File: src/rtl/branch_resolver_if.sv
// Decode <-> branch resolver handshake: jump request in, registered PC decision and RAS status out.
interface branch_resolver_if #(
   parameter int unsigned DATA_W = 16,
   parameter int unsigned ADDR_W = 16
);
   logic              req_valid;
   logic              req_ready;
   logic [2:0]        jump_op;
   logic [DATA_W-1:0] test_value;
   logic [ADDR_W-1:0] dest_addr;
   logic [ADDR_W-1:0] ret_addr;
   logic              err_clear;
   logic              resp_valid;
   logic              pc_write_enabled;
   logic [ADDR_W-1:0] pc_next;
   logic              flush;
   logic              ras_overflow;
   logic              ras_underflow;

   modport master (
      output req_valid, jump_op, test_value, dest_addr, ret_addr, err_clear,
      input  req_ready, resp_valid, pc_write_enabled, pc_next, flush,
             ras_overflow, ras_underflow
   );

   modport slave (
      input  req_valid, jump_op, test_value, dest_addr, ret_addr, err_clear,
      output req_ready, resp_valid, pc_write_enabled, pc_next, flush,
             ras_overflow, ras_underflow
   );
endinterface

File: src/rtl/branch_resolver.sv
// Resolves JMP/conditional/CALL/RET requests into a registered PC write, with a circular
// return-address stack and a fixed-length fetch flush after every taken branch.
module branch_resolver #(
   parameter int unsigned DATA_W       = 16,
   parameter int unsigned ADDR_W       = 16,
   parameter int unsigned RAS_DEPTH    = 8,
   parameter int unsigned FLUSH_CYCLES = 2
) (
   input  logic              clk,
   input  logic              rst_n,
   branch_resolver_if.slave  bus
);

   localparam int unsigned PTR_W  = (RAS_DEPTH > 1) ? $clog2(RAS_DEPTH) : 1;
   localparam int unsigned CNT_W  = $clog2(RAS_DEPTH + 1);
   localparam int unsigned FCNT_W = $clog2(FLUSH_CYCLES + 1);

   typedef enum logic [0:0] {
      ST_IDLE  = 1'b0,
      ST_FLUSH = 1'b1
   } state_e;

   typedef enum logic [2:0] {
      OP_JMP  = 3'b000,
      OP_JEZ  = 3'b001,
      OP_JNZ  = 3'b010,
      OP_JGZ  = 3'b011,
      OP_JLZ  = 3'b100,
      OP_CALL = 3'b101,
      OP_RET  = 3'b110,
      OP_NOP  = 3'b111
   } op_e;

   state_e              state_q, state_d;
   logic [FCNT_W-1:0]   fcnt_q, fcnt_d;
   logic                ready_q, ready_d;
   logic                flush_q, flush_d;
   logic                resp_valid_q, resp_valid_d;
   logic                pcwe_q, pcwe_d;
   logic [ADDR_W-1:0]   pc_q, pc_d;
   logic [PTR_W-1:0]    ptr_q, ptr_d;
   logic [CNT_W-1:0]    cnt_q, cnt_d;
   logic                ovf_q, ovf_d;
   logic                udf_q, udf_d;
   logic [ADDR_W-1:0]   ras_q [RAS_DEPTH];

   logic                accept_c;
   logic                taken_c;
   logic [ADDR_W-1:0]   target_c;
   logic                push_c;
   logic                pop_c;
   logic                ovf_evt_c;
   logic                udf_evt_c;
   logic                tv_zero_c;
   logic                tv_neg_c;
   logic [PTR_W-1:0]    ptr_dec_c;
   op_e                 op_c;

   assign accept_c  = bus.req_valid & ready_q;
   assign op_c      = op_e'(bus.jump_op);
   assign tv_zero_c = (bus.test_value == '0);
   assign tv_neg_c  = bus.test_value[DATA_W-1];
   assign ptr_dec_c = ptr_q - PTR_W'(1);

   // Jump decision for the request currently on the bus (only acted on at accept).
   always_comb begin
      taken_c   = 1'b0;
      target_c  = bus.dest_addr;
      push_c    = 1'b0;
      pop_c     = 1'b0;
      ovf_evt_c = 1'b0;
      udf_evt_c = 1'b0;
      case (op_c)
         OP_JMP:  taken_c = 1'b1;
         OP_JEZ:  taken_c = tv_zero_c;
         OP_JNZ:  taken_c = ~tv_zero_c;
         OP_JGZ:  taken_c = ~tv_neg_c & ~tv_zero_c;
         OP_JLZ:  taken_c = tv_neg_c;
         OP_CALL: begin
            taken_c   = 1'b1;
            push_c    = 1'b1;
            ovf_evt_c = (cnt_q == CNT_W'(RAS_DEPTH));
         end
         OP_RET: begin
            if (cnt_q != '0) begin
               taken_c  = 1'b1;
               pop_c    = 1'b1;
               target_c = ras_q[ptr_dec_c];
            end else begin
               udf_evt_c = 1'b1;
            end
         end
         default: taken_c = 1'b0;
      endcase
   end

   // RAS pointer/count; a full stack keeps its count and overwrites the oldest slot.
   always_comb begin
      ptr_d = ptr_q;
      cnt_d = cnt_q;
      if (accept_c && push_c) begin
         ptr_d = ptr_q + PTR_W'(1);
         if (!ovf_evt_c) begin
            cnt_d = cnt_q + CNT_W'(1);
         end
      end else if (accept_c && pop_c) begin
         ptr_d = ptr_dec_c;
         cnt_d = cnt_q - CNT_W'(1);
      end
   end

   // Flush sequencing: FLUSH lasts FLUSH_CYCLES cycles starting with the PC write pulse.
   always_comb begin
      state_d = state_q;
      fcnt_d  = fcnt_q;
      case (state_q)
         ST_IDLE: begin
            if (accept_c && taken_c) begin
               state_d = ST_FLUSH;
               fcnt_d  = FCNT_W'(FLUSH_CYCLES);
            end
         end
         ST_FLUSH: begin
            if (fcnt_q <= FCNT_W'(1)) begin
               state_d = ST_IDLE;
               fcnt_d  = '0;
            end else begin
               fcnt_d = fcnt_q - FCNT_W'(1);
            end
         end
         default: begin
            state_d = ST_IDLE;
            fcnt_d  = '0;
         end
      endcase
   end

   always_comb begin
      ready_d      = (state_d == ST_IDLE);
      flush_d      = (state_d == ST_FLUSH);
      resp_valid_d = accept_c;
      pcwe_d       = accept_c & taken_c;
      pc_d         = (accept_c && taken_c) ? target_c : pc_q;
      // A new error in the clearing cycle wins over err_clear.
      ovf_d        = (ovf_q & ~bus.err_clear) | (accept_c & ovf_evt_c);
      udf_d        = (udf_q & ~bus.err_clear) | (accept_c & udf_evt_c);
   end

   always_ff @(posedge clk or negedge rst_n) begin
      if (!rst_n) begin
         state_q      <= ST_IDLE;
         fcnt_q       <= '0;
         ready_q      <= 1'b0;
         flush_q      <= 1'b0;
         resp_valid_q <= 1'b0;
         pcwe_q       <= 1'b0;
         pc_q         <= '0;
         ptr_q        <= '0;
         cnt_q        <= '0;
         ovf_q        <= 1'b0;
         udf_q        <= 1'b0;
      end else begin
         state_q      <= state_d;
         fcnt_q       <= fcnt_d;
         ready_q      <= ready_d;
         flush_q      <= flush_d;
         resp_valid_q <= resp_valid_d;
         pcwe_q       <= pcwe_d;
         pc_q         <= pc_d;
         ptr_q        <= ptr_d;
         cnt_q        <= cnt_d;
         ovf_q        <= ovf_d;
         udf_q        <= udf_d;
      end
   end

   // Stack storage carries no reset; only pointer and count define its contents.
   always_ff @(posedge clk) begin
      if (accept_c && push_c) begin
         ras_q[ptr_q] <= bus.ret_addr;
      end
   end

   assign bus.req_ready        = ready_q;
   assign bus.resp_valid       = resp_valid_q;
   assign bus.pc_write_enabled = pcwe_q;
   assign bus.pc_next          = pc_q;
   assign bus.flush            = flush_q;
   assign bus.ras_overflow     = ovf_q;
   assign bus.ras_underflow    = udf_q;

endmodule

File: src/flat_wrapper.sv
// flat-port wrapper written by rule: the top's interface ports become plain ports
module branch_resolver_flat 
#(
   parameter int unsigned DATA_W       = 16,
   parameter int unsigned ADDR_W       = 16,
   parameter int unsigned RAS_DEPTH    = 8,
   parameter int unsigned FLUSH_CYCLES = 2
)
  (clk, rst_n, bus_req_valid, bus_jump_op, bus_test_value, bus_dest_addr, bus_ret_addr, bus_err_clear, bus_req_ready, bus_resp_valid, bus_pc_write_enabled, bus_pc_next, bus_flush, bus_ras_overflow, bus_ras_underflow);
  branch_resolver_if #(.DATA_W(DATA_W), .ADDR_W(ADDR_W)) bus_i ();
  input  logic clk;
  input  logic rst_n;
  input wire logic [$bits(bus_i.req_valid)-1:0] bus_req_valid;
  input wire logic [$bits(bus_i.jump_op)-1:0] bus_jump_op;
  input wire logic [$bits(bus_i.test_value)-1:0] bus_test_value;
  input wire logic [$bits(bus_i.dest_addr)-1:0] bus_dest_addr;
  input wire logic [$bits(bus_i.ret_addr)-1:0] bus_ret_addr;
  input wire logic [$bits(bus_i.err_clear)-1:0] bus_err_clear;
  output wire logic [$bits(bus_i.req_ready)-1:0] bus_req_ready;
  output wire logic [$bits(bus_i.resp_valid)-1:0] bus_resp_valid;
  output wire logic [$bits(bus_i.pc_write_enabled)-1:0] bus_pc_write_enabled;
  output wire logic [$bits(bus_i.pc_next)-1:0] bus_pc_next;
  output wire logic [$bits(bus_i.flush)-1:0] bus_flush;
  output wire logic [$bits(bus_i.ras_overflow)-1:0] bus_ras_overflow;
  output wire logic [$bits(bus_i.ras_underflow)-1:0] bus_ras_underflow;
  assign bus_i.req_valid = bus_req_valid;
  assign bus_i.jump_op = bus_jump_op;
  assign bus_i.test_value = bus_test_value;
  assign bus_i.dest_addr = bus_dest_addr;
  assign bus_i.ret_addr = bus_ret_addr;
  assign bus_i.err_clear = bus_err_clear;
  assign bus_req_ready = bus_i.req_ready;
  assign bus_resp_valid = bus_i.resp_valid;
  assign bus_pc_write_enabled = bus_i.pc_write_enabled;
  assign bus_pc_next = bus_i.pc_next;
  assign bus_flush = bus_i.flush;
  assign bus_ras_overflow = bus_i.ras_overflow;
  assign bus_ras_underflow = bus_i.ras_underflow;
  branch_resolver #(.DATA_W(DATA_W), .ADDR_W(ADDR_W), .RAS_DEPTH(RAS_DEPTH), .FLUSH_CYCLES(FLUSH_CYCLES)) u_core (.clk(clk), .rst_n(rst_n), .bus(bus_i));
endmodule
File: config.mk
export PLATFORM = ihp-sg13g2
export DESIGN_NAME = branch_resolver_flat
export DESIGN_NICKNAME = d
export VERILOG_FILES = /design/src/rtl/branch_resolver_if.sv /design/src/rtl/branch_resolver.sv /design/src/flat_wrapper.sv
export SDC_FILE = /design/constraint.sdc
export NUM_CORES = 1
export LEC_CHECK = 0
export ABC_AREA = 1
export BUFFER_PORTS_ARGS = -buffer_cell sg13g2_buf_4
export CELL_PAD_IN_SITES_DETAIL_PLACEMENT = 2
export CELL_PAD_IN_SITES_GLOBAL_PLACEMENT = 2
export CORE_UTILIZATION = 39
export CTS_CLUSTER_DIAMETER = 80
export DETAILED_ROUTE_END_ITERATION = 10
export GPL_ROUTABILITY_DRIVEN = 0
export PLACE_DENSITY_LB_ADDON = 0.1
export REMOVE_ABC_BUFFERS = 1
export SYNTH_ARGS = -nofsm -noshare
export SYNTH_HDL_FRONTEND = slang
export SYNTH_SLANG_ARGS = --single-unit
File: constraint.sdc
create_clock -name clk -period 1.6 [get_ports clk]
set_input_delay 0.32 -clock clk [delete_from_list [all_inputs] [get_ports clk]]
set_output_delay 0.32 -clock clk [all_outputs]
set_load 0.005 [all_outputs]
== After elaboration in Yosys (flattened, before gate mapping) ==
Memory sizes are Yosys's and may differ from the RTL's.
Index checks and enable logic that the tools add are counted.
Storage, ports and cells
  register bits after elaboration: 31
  bits in writable memories: 128
  bits of input ports: 55
  output and inout bits: 22
  word-level logic and storage cells: 71
  memories: 1
Operators by class
  add/sub/neg operators: 5
  magnitude comparators: 1
  eq/ne operators: 9
  mux-type cells: 22
  bitwise logic cells: 14
  reductions and logical operators: 9
Memories
  u_core.ras_q: words 8, width 16, read ports 1, clocked after Yosys merged registers in 0, write ports 1, RTL line branch_resolver.sv:45  | logic [ADDR_W-1:0] ras_q [RAS_DEPTH];
Operators with widths (number)
  $mux W16: 2
  $logic_not A16 Y1: 1
  $mux W4: 3
  $mux W1: 10
  $eq A3 B3 Y1 const B: 3
  $and A1 B1 Y1: 7
  $eq A3 B2 Y1 const B: 2
  $mux W3: 2
  $pmux W1 S6: 1
  $not A1 Y1: 5
  $add A4 B1 Y4 const B: 1
  $eq A4 B4 Y1 const B: 1
  $mux W2: 2
  $pmux W2 S2: 1
  $reduce_bool A4 Y1: 1
  $sub A4 B1 Y4 const B: 1
  $add A3 B1 Y3 const B: 1
  $eq A3 B1 Y1 const B: 1
  $logic_and A1 B1 Y1: 3
  $logic_not A3 Y1: 1
  $sub A3 B1 Y3 const B: 1
  $le A2 B1 Y1 const B: 1
  $ne A2 B1 Y1 const B: 1
  $ne A2 B2 Y1 const B: 1
  other kinds (6): 7

== Depth between registers and ports, before layout ==
Gate-level depths: netlist of the first run.
  depth after elaboration: 8
  depth in mapped cells: 14
  depth with buffers taken out: 11

== Least setup slack after synthesis of the first run ==
Ideal clock, no wire load.
  path type: input-to-reg
  from: input bus_test_value[3]
  to: register u_core.pc_q[13] (netlist: u_core.bus.pc_next[13])
  setup time: 119 ps
  data arrival time: 1108 ps
  data required time: 1481 ps
  path slack: 373 ps
  stages: 13
  buffers on the path: 3
  path through: nor2_1 -> nand3_1 -> nor2_1 -> nand2_1 -> nand2_1 -> nand3_1 -> nand2_2 -> buf_8 -> nand2_2 -> buf_8 -> buf_16 -> nand2_1 -> nand2_1
Between the ends
  word-level cells in the longest chain between the ends: 5
RTL lines
  from (decl): RTL line flat_wrapper.sv:15  | input wire logic [$bits(bus_i.test_value)-1:0] bus_test_value;
  $logic_not A16 Y1 *: RTL line branch_resolver.sv:61  | assign tv_zero_c = (bus.test_value == '0);
  $not A1 Y1: RTL line branch_resolver.sv:76, branch_resolver.sv:77
  $and A1 B1 Y1: RTL line branch_resolver.sv:77  | OP_JGZ: taken_c = ~tv_neg_c & ~tv_zero_c;
  $pmux W1 S6 *: RTL line branch_resolver.sv:73  | case (op_c)
  $logic_and A1 B1 Y1 *: RTL line branch_resolver.sv:143  | pc_d = (accept_c && taken_c) ? target_c : pc_q;
  to (signal assigned): RTL line branch_resolver.sv:169  | pc_q <= pc_d;
  to (decl): RTL line branch_resolver.sv:40  | logic [ADDR_W-1:0] pc_q, pc_d;
Mark *: on every way between the ends. The rest lies on a longest branch, timed or not.
A chain may end at the register's enable or synchronous reset.

== Worst setup path after layout of the first run ==
  from: register u_core.ptr_q[1]
  to: register u_core.pc_q[5] (netlist: u_core.bus.pc_next[5])
Between the ends
  word-level cells in the longest chain between the ends: 4
RTL lines
  from (decl): RTL line branch_resolver.sv:41  | logic [PTR_W-1:0] ptr_q, ptr_d;
  from (signal assigned): RTL line branch_resolver.sv:170  | ptr_q <= ptr_d;
  $sub A3 B1 Y3: RTL line branch_resolver.sv:63  | assign ptr_dec_c = ptr_q - PTR_W'(1);
  $mem_v2 Z8 W16
  $mux W16: RTL line branch_resolver.sv:85  | if (cnt_q != '0) begin
  $mux W16: RTL line branch_resolver.sv:73
No other way between the ends.

==> results_dict.tcl, run 1 <==
set metrics [dict create \
    netlist_instances 963 \
    worstPathArrival_ns 1.69 \
    numCtsBuffers 49 \
    clkSlewWorstSetupHoldPaths_ns 0.03 \
    wl_metal3_um 15900 \
    hold_ws_ns 0.104 \
    antenna_left 0 \
    regToRegStartpoint "u_core.ptr_q[1]" \
    postCtsSetupRepairBufs 0 \
    htreeDepth 5 \
    final-instance-count-excl-fill 1260 \
    cts-resized-gates 0 \
    die_x_um 228 \
    taps 0 \
    die_h_um 228 \
    port_buffers 76 \
    hold_path_class "input port to flip-flop" \
    drive_gt1_share_pct 14.4 \
    max_freq_mhz 698 \
    critPathRequiredTime_ns 1.85 \
    period_needed_ns 1.43 \
    synth_flop_cell "dfrbpq_1" \
    grt_max_degree 17 \
    grt_pass1_wl_um 53500 \
    grt.overflow.total 0 \
    drv_cap 0 \
    routed_wl_um 34500 \
    timing.slew.headroom_pct 89.8 \
    setup_violations 0 \
    grt_pass1_vias 7674 \
    final_nets 1316 \
    avgSynthCellArea_sq_um 15.0 \
    layout_common_cells "nand2_1, dfrbpq_1, o21ai_1, tiehi, buf_4" \
    outcome "finished, violations left" \
    placedCellCount 1210 \
    cts_hold_buf 0 \
    powerDensity_nw_per_um2 902 \
    violations "fanout limit" \
    r2r_cells 12 \
    root_buffer "buf_8" \
    clock-sinks 159 \
    clkLatencyLatePin_ns 0.37 \
    vias 6823 \
    preCtsSetupSlack_ns 0.0864 \
    clk_path_buf_depth 3 \
    slew_violations 0 \
    max_stage_delay_ns 0.23 \
    tightest_slew_ns 0.256 \
    min_path_cells 2 \
    fillerInstances 2413 \
    syn-cell-area_sq_um 14500 \
    ios 77 \
    dr_wl_metal4_um 509 \
    yosys-top-cells-area "dfrbpq_1, nand2_1, o21ai_1" \
    min_to "u_core.bus.ras_overflow" \
    synth_area_leader_cell "dfrbpq_1" \
    dp_hpwl_um 26700 \
    die_area_sq_um 51800 \
    r2r_end "u_core.bus.pc_next[5]" \
    grt_use_total_pct 9.10 \
    drc_errors 0 \
    path_cells "buf_1 -> nor2_1 -> buf_1 -> buf_1 -> nand2_1 -> nand2_1 -> nor2_1 -> nand2_1 -> nand3_1 -> nand2_1 -> nand3_1 -> nand2_1" \
    p_leak_nw 1200 \
    cts_tree "built" \
    insertedDiodeCount 0 \
    reg2reg_setup_slack_ns 0.17 \
    vias_per_cell 5.42 \
    hp-start "bus_err_clear" \
    yosys_warnings 1 \
    row_count 50 \
    critical_path.startpoint "u_core.ptr_q[1]" \
    ir_worst_vdd_v 0.0323 \
    period_share_pct 89.6 \
    synth_top_area_share_pct 53.9 \
    wl_per_cell_um 27.4 \
    rsz0062_at_grt "false" \
    antenna_found_initial 0 \
    hold_violations 0 \
    ys_seq_area_share_pct 53.9 \
    layout_commonest_cell "nand2_1" \
    start_util_pct 39.9 \
    slowest_stage "dfrbpq_1" \
    synth_cell_type_count 26 \
    ys_seq_elements 159 \
    wl_metal2_um 18100 \
    end_kind "flip-flop" \
    critical_path.most_common_cell "nand2_1" \
    first_pass_iters 4 \
    start_kind "flip-flop" \
    area_growth_syn_to_layout_pct 24.9 \
    drv_fanout 1 \
    path_max_fanout 8 \
    path_class "flip-flop to flip-flop" \
    core-area_sq_um 36300 \
    fin_skew_ns 0.00470 \
    initialDrtViolationCount 241 \
    finalWorstSetupSlack_ns 0.167 \
]
-- worst max-delay path: cells and delay by family (launching register included) --
kind,cells,cell delay [ns]
buffers and inverters,3,0.46
DFF,1,0.23
and+or+nand+nor,9,0.61
-- logic make-up after synthesis --
| group | Yosys count | share of synthesized area (%) |
|---|---|---|
| buffers and inverters | 100 | 7.03 |
| AOI/OAI and AO/OA | 147 | 9.26 |
| DFF | 159 | 53.9 |
| other | 1 | 0.0502 |
| xor gates and xnor gates | 6 | 0.602 |
| and+or+nand+nor | 550 | 29.2 |
-- Yosys cell counts (5+ instances only) --
cell / count
nand2_1: 409
dfrbpq_1: 159
o21ai_1: 145
nand3_1: 62
nor2_1: 46
inv_1: 42
buf_4: 27
nand2_2: 19
buf_2: 13
buf_8: 6
nor2_2: 6
buf_1: 5
xnor2_1: 5
-- sequential cells by signal, summed over array words and instances (netlist names) --
name and cells:
u_core.bus.ras_underflow 1, u_core.bus.req_ready 1, u_core.ptr_q 3, u_core.state_q 1, u_core.bus.ras_overflow 1, u_core.ras_q 128
u_core.cnt_q 4, u_core.fcnt_q 2, u_core.bus.pc_next 16, u_core.bus.pc_write_enabled 1, u_core.bus.resp_valid 1
-- worst max-delay path by stage --
stage	depth (start not counted)	endpoint	slack, ns
2_1_floorplan	4	u_core.ras_q[1][0]	-0.27
6_report	12	u_core.bus.pc_next[5]	0.17
5_1_grt	12	u_core.bus.pc_next[5]	0.005
3_5_place_dp	11	u_core.ras_q[7][4]	0.09
3_3_place_gp	11	u_core.ras_q[7][1]	0.14
4_1_cts	11	u_core.bus.pc_next[13]	0.13
-- power by group --
group / switching (mW) / internal, mW
combinational: 2.14 / 1.41
clock: 1.35 / 2.96
sequential: 0.657 / 7.77
total: 4.15 / 12.1
-- per-stage QoR --
step                TNS [ns]  utilization (%)  power (mW)  area (sq um)
floorplan             -19.50                -        10.3         14600
global placement           0             45.6        11.9         16500
detailed placement         0             45.6        12.0         16500
CTS                        0             49.8        16.4         18100
global route               0             49.8        17.2         18100
finish                     0             49.8        16.3         18100
-- per-layer routing --
layer / share of wire, % / vias up / global-route usage (%)
Metal1: - / 3656 / -
Metal4: 1.5 / 0 / 0
Metal3: 46 / 42 / 15.1
Metal2: 53 / 3125 / 22.0
Metal5: 0 / - / 0
-- area by class of cell --
class	count	area [sq um]	share of cell area (%)
inverter	48	283	1.57
clock buffer	49	1500	8.33
tie	128	929	5.14
sequential	159	7790	43.1
multi-input combinational	703	5650	31.3
timing repair buffer	172	1900	10.5
clock inverter	1	5.44	0.0301
Note: power is estimated with default switching activity, not from simulation.
==> inputs of run 2 (changes only) <==
--- a/config.mk
+++ b/config.mk
@@ -13,7 +13,9 @@
 export CTS_CLUSTER_DIAMETER = 80
 export DETAILED_ROUTE_END_ITERATION = 10
 export GPL_ROUTABILITY_DRIVEN = 0
+export HOLD_SLACK_MARGIN = 0.06
 export PLACE_DENSITY_LB_ADDON = 0.1
+export RECOVER_POWER = 25
 export REMOVE_ABC_BUFFERS = 1
 export SYNTH_ARGS = -nofsm -noshare
 export SYNTH_HDL_FRONTEND = slang
==> run 2 against run 1 <==
Compared with the run above:
- the flow still finishes with violations (fanout limit)
- power is 0.31% lower
- clock power barely moved
- clock skew barely moved
- die area did not move
- first-iteration DRC count rose by 7.9%
- largest power group unchanged
==> results_dict.tcl, run 2 (same netlist as run 1, synthesis figures left out) <==
set metrics [dict create \
    grt.overflow.total 0 \
    ios 77 \
    routed_wl_um 34500 \
    port_buffers 76 \
    power_frac_comb_pct 21.6 \
    final_nets 1316 \
    top_register "u_core.ras_q" \
    taps 0 \
    row_count 50 \
    insertedDiodeCount 0 \
    grt_pass1_wl_um 53500 \
    fin_skew_ns 0.00445 \
    core-area_sq_um 36300 \
    clkLatencyLatePin_ns 0.37 \
    critical_path.startpoint "u_core.ptr_q[1]" \
    wl_per_cell_um 27.4 \
    p_leak_nw 1200 \
    largest_reg_flops 128 \
    dp_hpwl_um 26700 \
    fillerInstances 2415 \
    slew_violations 0 \
    hp-start "bus_err_clear" \
    rsz0062_at_grt "false" \
    powerDensity_nw_per_um2 900 \
    timing.slew.headroom_pct 89.8 \
    start_kind "flip-flop" \
    antenna_left 0 \
    area_growth_syn_to_layout_pct 24.8 \
    first_pass_iters 4 \
    drv_fanout 1 \
    grt_use_total_pct 9.10 \
    critPathRequiredTime_ns 1.86 \
    vias_per_cell 5.42 \
    root_buffer "buf_8" \
    preCtsSetupSlack_ns 0.0864 \
    outcome "finished, violations left" \
    clkPwrFrac_pct 26.6 \
    grt_pass1_vias 7674 \
    end_kind "flip-flop" \
    layout_commonest_cell "nand2_1" \
    path_max_fanout 8 \
    finalWorstSetupSlack_ns 0.178 \
    fin_util_pct 49.7 \
    ir_worst_vdd_v 0.0320 \
    numCtsBuffers 49 \
    clock-sinks 159 \
    cts_tree "built" \
    violations "fanout limit" \
    clkSlewWorstSetupHoldPaths_ns 0.03 \
    initialDrtViolationCount 260 \
    layout_common_cells "nand2_1, dfrbpq_1, o21ai_1, tiehi, buf_1" \
    drc_errors 0 \
    clk_path_buf_depth 3 \
    multiInputGateArea_sq_um 5640 \
    setup_violations 0 \
    tightest_slew_ns 0.257 \
    htreeDepth 5 \
    vias 6829 \
    worstPathArrival_ns 1.68 \
    seqCellArea_sq_um 7790 \
    die_area_sq_um 51800 \
    path_class "flip-flop to flip-flop" \
    start_util_pct 39.9 \
    die_h_um 228 \
    hold_violations 0 \
    max_freq_mhz 703 \
    grt_max_degree 17 \
    internal-power_mw 12.1 \
    drive_gt1_share_pct 12.9 \
    netSwitchingPower_mw 4.13 \
    drv_cap 0 \
    p_seq_share_pct 51.8 \
    finalPower_mw 16.2 \
    die_x_um 228 \
    period_needed_ns 1.42 \
    hold_path_class "input port to flip-flop" \
    antenna_found_initial 0 \
    regToRegStartpoint "u_core.ptr_q[1]" \
    swShare_pct 25.4 \
    postCtsSetupRepairBufs 0 \
    period_share_pct 88.9 \
]
-- run 2: area by class of cell --
cell class / count / share of cell area, %
inverter: 48 / 1.57
multi-input combinational: 703 / 31.3
tie: 128 / 5.15
clock inverter: 1 / 0.0302
sequential: 159 / 43.1
clock buffer: 49 / 8.33
timing repair buffer: 172 / 10.5
-- run 2: worst max-delay path, cell delays in order (launching register included) --
cell	delay (ns)
dfrbpq_1	0.23
buf_1	0.15
nor2_1	0.10
buf_1	0.12
buf_1	0.19
nand2_1	0.08
nand2_1	0.04
nor2_1	0.05
nand2_1	0.04
nand3_1	0.11
nand2_1	0.06
nand3_1	0.08
nand2_1	0.05
-- run 2: power groups by stage --
| stage | Clock (mW) | Sequential (mW) | Combinational, mW |
|---|---|---|---|
| after floorplan | 0 | 8.30 | 1.96 |
| after global placement | 0 | 8.45 | 3.43 |
| after detailed placement | 0 | 8.47 | 3.56 |
| after CTS | 4.37 | 8.44 | 3.60 |
| after global routing | 4.54 | 8.55 | 4.04 |
| final | 4.32 | 8.41 | 3.52 |
-- run 2: what timing repair did --
| item | in CTS | in global routing |
|---|---|---|
| setup endpoints to repair | 0 | 10 |
| hold buffers | 0 | 0 |
| gates resized for setup | 0 | 2 |
-- run 2: worst paths after layout --
check	to	slack, ns	cells past startpoint
worst max register to register	u_core.bus.pc_next[5]	0.18	12
worst min register to register	u_core.bus.pc_next[14]	0.28	2
max in group asynchronous	u_core.bus.pc_next[0]	1.01	2
worst min-delay path	u_core.bus.ras_overflow	0.10	2
min in group asynchronous	u_core.bus.resp_valid	0.27	1
worst max-delay path	u_core.bus.pc_next[5]	0.18	12
-- run 2: per-layer routing --
metal	share of wire (%)	vias up	routed length, um	GRT usage, %
Metal1	-	3657	-	-
Metal2	53	3122	18200	22.0
Metal3	46	48	15800	15.1
Metal4	1.4	2	475	0
Metal5	0.10	-	35	0
-- run 2: stage by stage --
step | std cells | TNS, ns | cell area (sq um) | hold WS [ns]
5_1_grt | 1260 | 0 | 18100 | 0.0676
4_1_cts | 1260 | 0 | 18100 | 0.0812
3_3_place_gp | 1210 | 0 | 16500 | 0.277
3_5_place_dp | 1210 | 0 | 16500 | 0.281
2_1_floorplan | 1038 | -19.50 | 14600 | 0.268
6_report | 1260 | 0 | 18100 | 0.102
==> inputs of run 3 (changes only) <==
--- a/config.mk
+++ b/config.mk
@@ -9,6 +9,7 @@
 export BUFFER_PORTS_ARGS = -buffer_cell sg13g2_buf_4
 export CELL_PAD_IN_SITES_DETAIL_PLACEMENT = 2
 export CELL_PAD_IN_SITES_GLOBAL_PLACEMENT = 2
+export CORE_MARGIN = 20
 export CORE_UTILIZATION = 39
 export CTS_CLUSTER_DIAMETER = 80
 export DETAILED_ROUTE_END_ITERATION = 10
==> run 3 against run 2 <==
Compared with the run above:
- the flow still finishes with violations (fanout limit)
- clock skew shrank 0.00082 ns
- fmax shrank 1.7%
- flip-flop and latch count is the same
- register-to-register slack lost 0.03 ns
- count of clock-buffer cells in the layout is the same
- critical path depth is the same
- sequential share of layout area is essentially flat
- cell count shrank 0.24%
- non-clock buffer count shrank 3
- setup slack lost 0.025 ns
- power grew 0.80%
- worst hold slack gained 0.012 ns
- largest cell class unchanged
==> results_dict.tcl, run 3 (same netlist as run 1, synthesis figures left out) <==
set metrics [dict create \
    layout_common_cells "nand2_1, dfrbpq_1, o21ai_1, tiehi, buf_4" \
    layout_commonest_cell "nand2_1" \
    timing.slew.headroom_pct 89.8 \
    max_freq_mhz 691 \
    taps 0 \
    antenna_left 0 \
    final_nets 1313 \
    die_h_um 233 \
    drv_fanout 1 \
    antenna_found_initial 0 \
    htreeDepth 5 \
    drive_gt1_share_pct 13.8 \
    start_kind "flip-flop" \
    vias_per_cell 5.43 \
    critPathRequiredTime_ns 1.85 \
    outcome "finished, violations left" \
    clk_path_buf_depth 3 \
    routed_wl_um 35700 \
    clkLatencyLatePin_ns 0.37 \
    port_buffers 76 \
    insertedDiodeCount 0 \
    finalPower_mw 16.4 \
    period_needed_ns 1.45 \
    start_util_pct 39.9 \
    drv_cap 0 \
    cts_tree "built" \
    worstPathArrival_ns 1.70 \
    hold_path_class "input port to flip-flop" \
    grt.overflow.total 0 \
    setup_violations 0 \
    dp_hpwl_um 27400 \
    clock-sinks 159 \
    powerDensity_nw_per_um2 907 \
    wl_per_cell_um 28.4 \
    clkSlewWorstSetupHoldPaths_ns 0.03 \
    max_stage_delay_ns 0.27 \
    numCtsBuffers 49 \
    grt_use_total_pct 8.85 \
    grt_max_degree 17 \
    first_pass_iters 4 \
    path_delay_family "simple AND/OR/NAND/NOR gates" \
    rsz0062_at_grt "false" \
    die_x_um 233 \
    critical_path.most_common_cell "nand2_1" \
    vias 6830 \
    area_growth_syn_to_layout_pct 24.9 \
    path_max_fanout 8 \
    tightest_slew_ns 0.255 \
    ios 77 \
    grt_pass1_vias 7664 \
    violations "fanout limit" \
    grt_pass1_wl_um 54800 \
    row_count 50 \
    ir_worst_vdd_v 0.0185 \
    setup_tns_ns 0 \
    slew_violations 0 \
    top_register "u_core.ras_q" \
    p_leak_nw 1210 \
    drc_errors 0 \
    hold_violations 0 \
    root_buffer "buf_8" \
    end_kind "flip-flop" \
    postCtsSetupRepairBufs 0 \
    largest_reg_flops 128 \
    critPathBufInv 3 \
    initialDrtViolationCount 216 \
    slowest_stage "dfrbpq_1" \
    fin_skew_ns 0.00363 \
    period_share_pct 90.4 \
    path_cells "buf_2 -> nand2_1 -> inv_2 -> buf_2 -> nand2_1 -> nand2_1 -> nor2_1 -> nand2_1 -> nand3_1 -> nand2_1 -> nand3_1 -> nand2_1" \
    core-area_sq_um 36300 \
    path_class "flip-flop to flip-flop" \
    die_area_sq_um 54100 \
]
run 3: cell count changes in the layout (fill, tap and decap cells not counted):
cell,change
buf_1,-7
buf_4,+5
dlygate4sd2_1,-4
buf_2,+2
nor2_1,-2
nor2_2,+2
buf_8,+1
dfrbpq_1,-1
dfrbpq_2,+1
run 3: area by class of cell:
class,instances,area [sq um]
fill,2383,18200
sequential,159,7790
multi-input combinational,703,5650
timing repair buffer,169,1900
clock buffer,49,1500
tie,128,929
inverter,48,283
clock inverter,1,5.44
run 3: where the power goes:
| group | switching, mW | internal, mW |
|---|---|---|
| registers | 0.668 | 7.77 |
| logic | 2.23 | 1.38 |
| clock network | 1.35 | 2.96 |
run 3: worst paths after layout:
check	end	cells past startpoint	from	slack [ns]
worst max-delay path	u_core.bus.pc_next[3]	12	u_core.ptr_q[1]	0.15
worst min-delay path	u_core.bus.ras_overflow	2	bus_err_clear	0.11
worst max register to register	u_core.bus.pc_next[3]	12	u_core.ptr_q[1]	0.15
worst min register to register	u_core.bus.pc_next[4]	2	u_core.bus.pc_next[4]	0.29
max in group asynchronous	u_core.fcnt_q[0]	2	rst_n	1.00
min in group asynchronous	u_core.bus.pc_next[8]	1	rst_n	0.30
run 3: worst register-to-register path, stage delays in order (launching register included):
cell and delay (ns):
dfrbpq_1 0.27, buf_2 0.18, nand2_1 0.10, inv_2 0.04, buf_2 0.15, nand2_1 0.09, nand2_1 0.05, nor2_1 0.08
nand2_1 0.06, nand3_1 0.11, nand2_1 0.06, nand3_1 0.08, nand2_1 0.05
run 3: layer usage:
metal,track usage [%],wire (um)
Metal2,21.5,19100
Metal3,14.6,16300
Metal4,0,237
Metal5,0,0
run 3: per-stage QoR:
step	cells	util, %	setup WS [ns]	area [sq um]	hold slack [ns]
2_1_floorplan	1038	-	-0.267	14600	0.268
3_3_place_gp	1207	45.7	0.0483	16600	0.277
3_5_place_dp	1207	45.7	-0.0133	16600	0.281
4_1_cts	1257	49.9	0.0506	18100	0.0906
5_1_grt	1257	49.8	0.0252	18100	0.0954
6_report	1257	49.8	0.153	18100	0.114
run 3: repair_timing:
item,CTS,global route
pin swaps,0,0
endpoints found under the setup margin,6,18
gates resized for setup,2,6
hold buffers,0,0
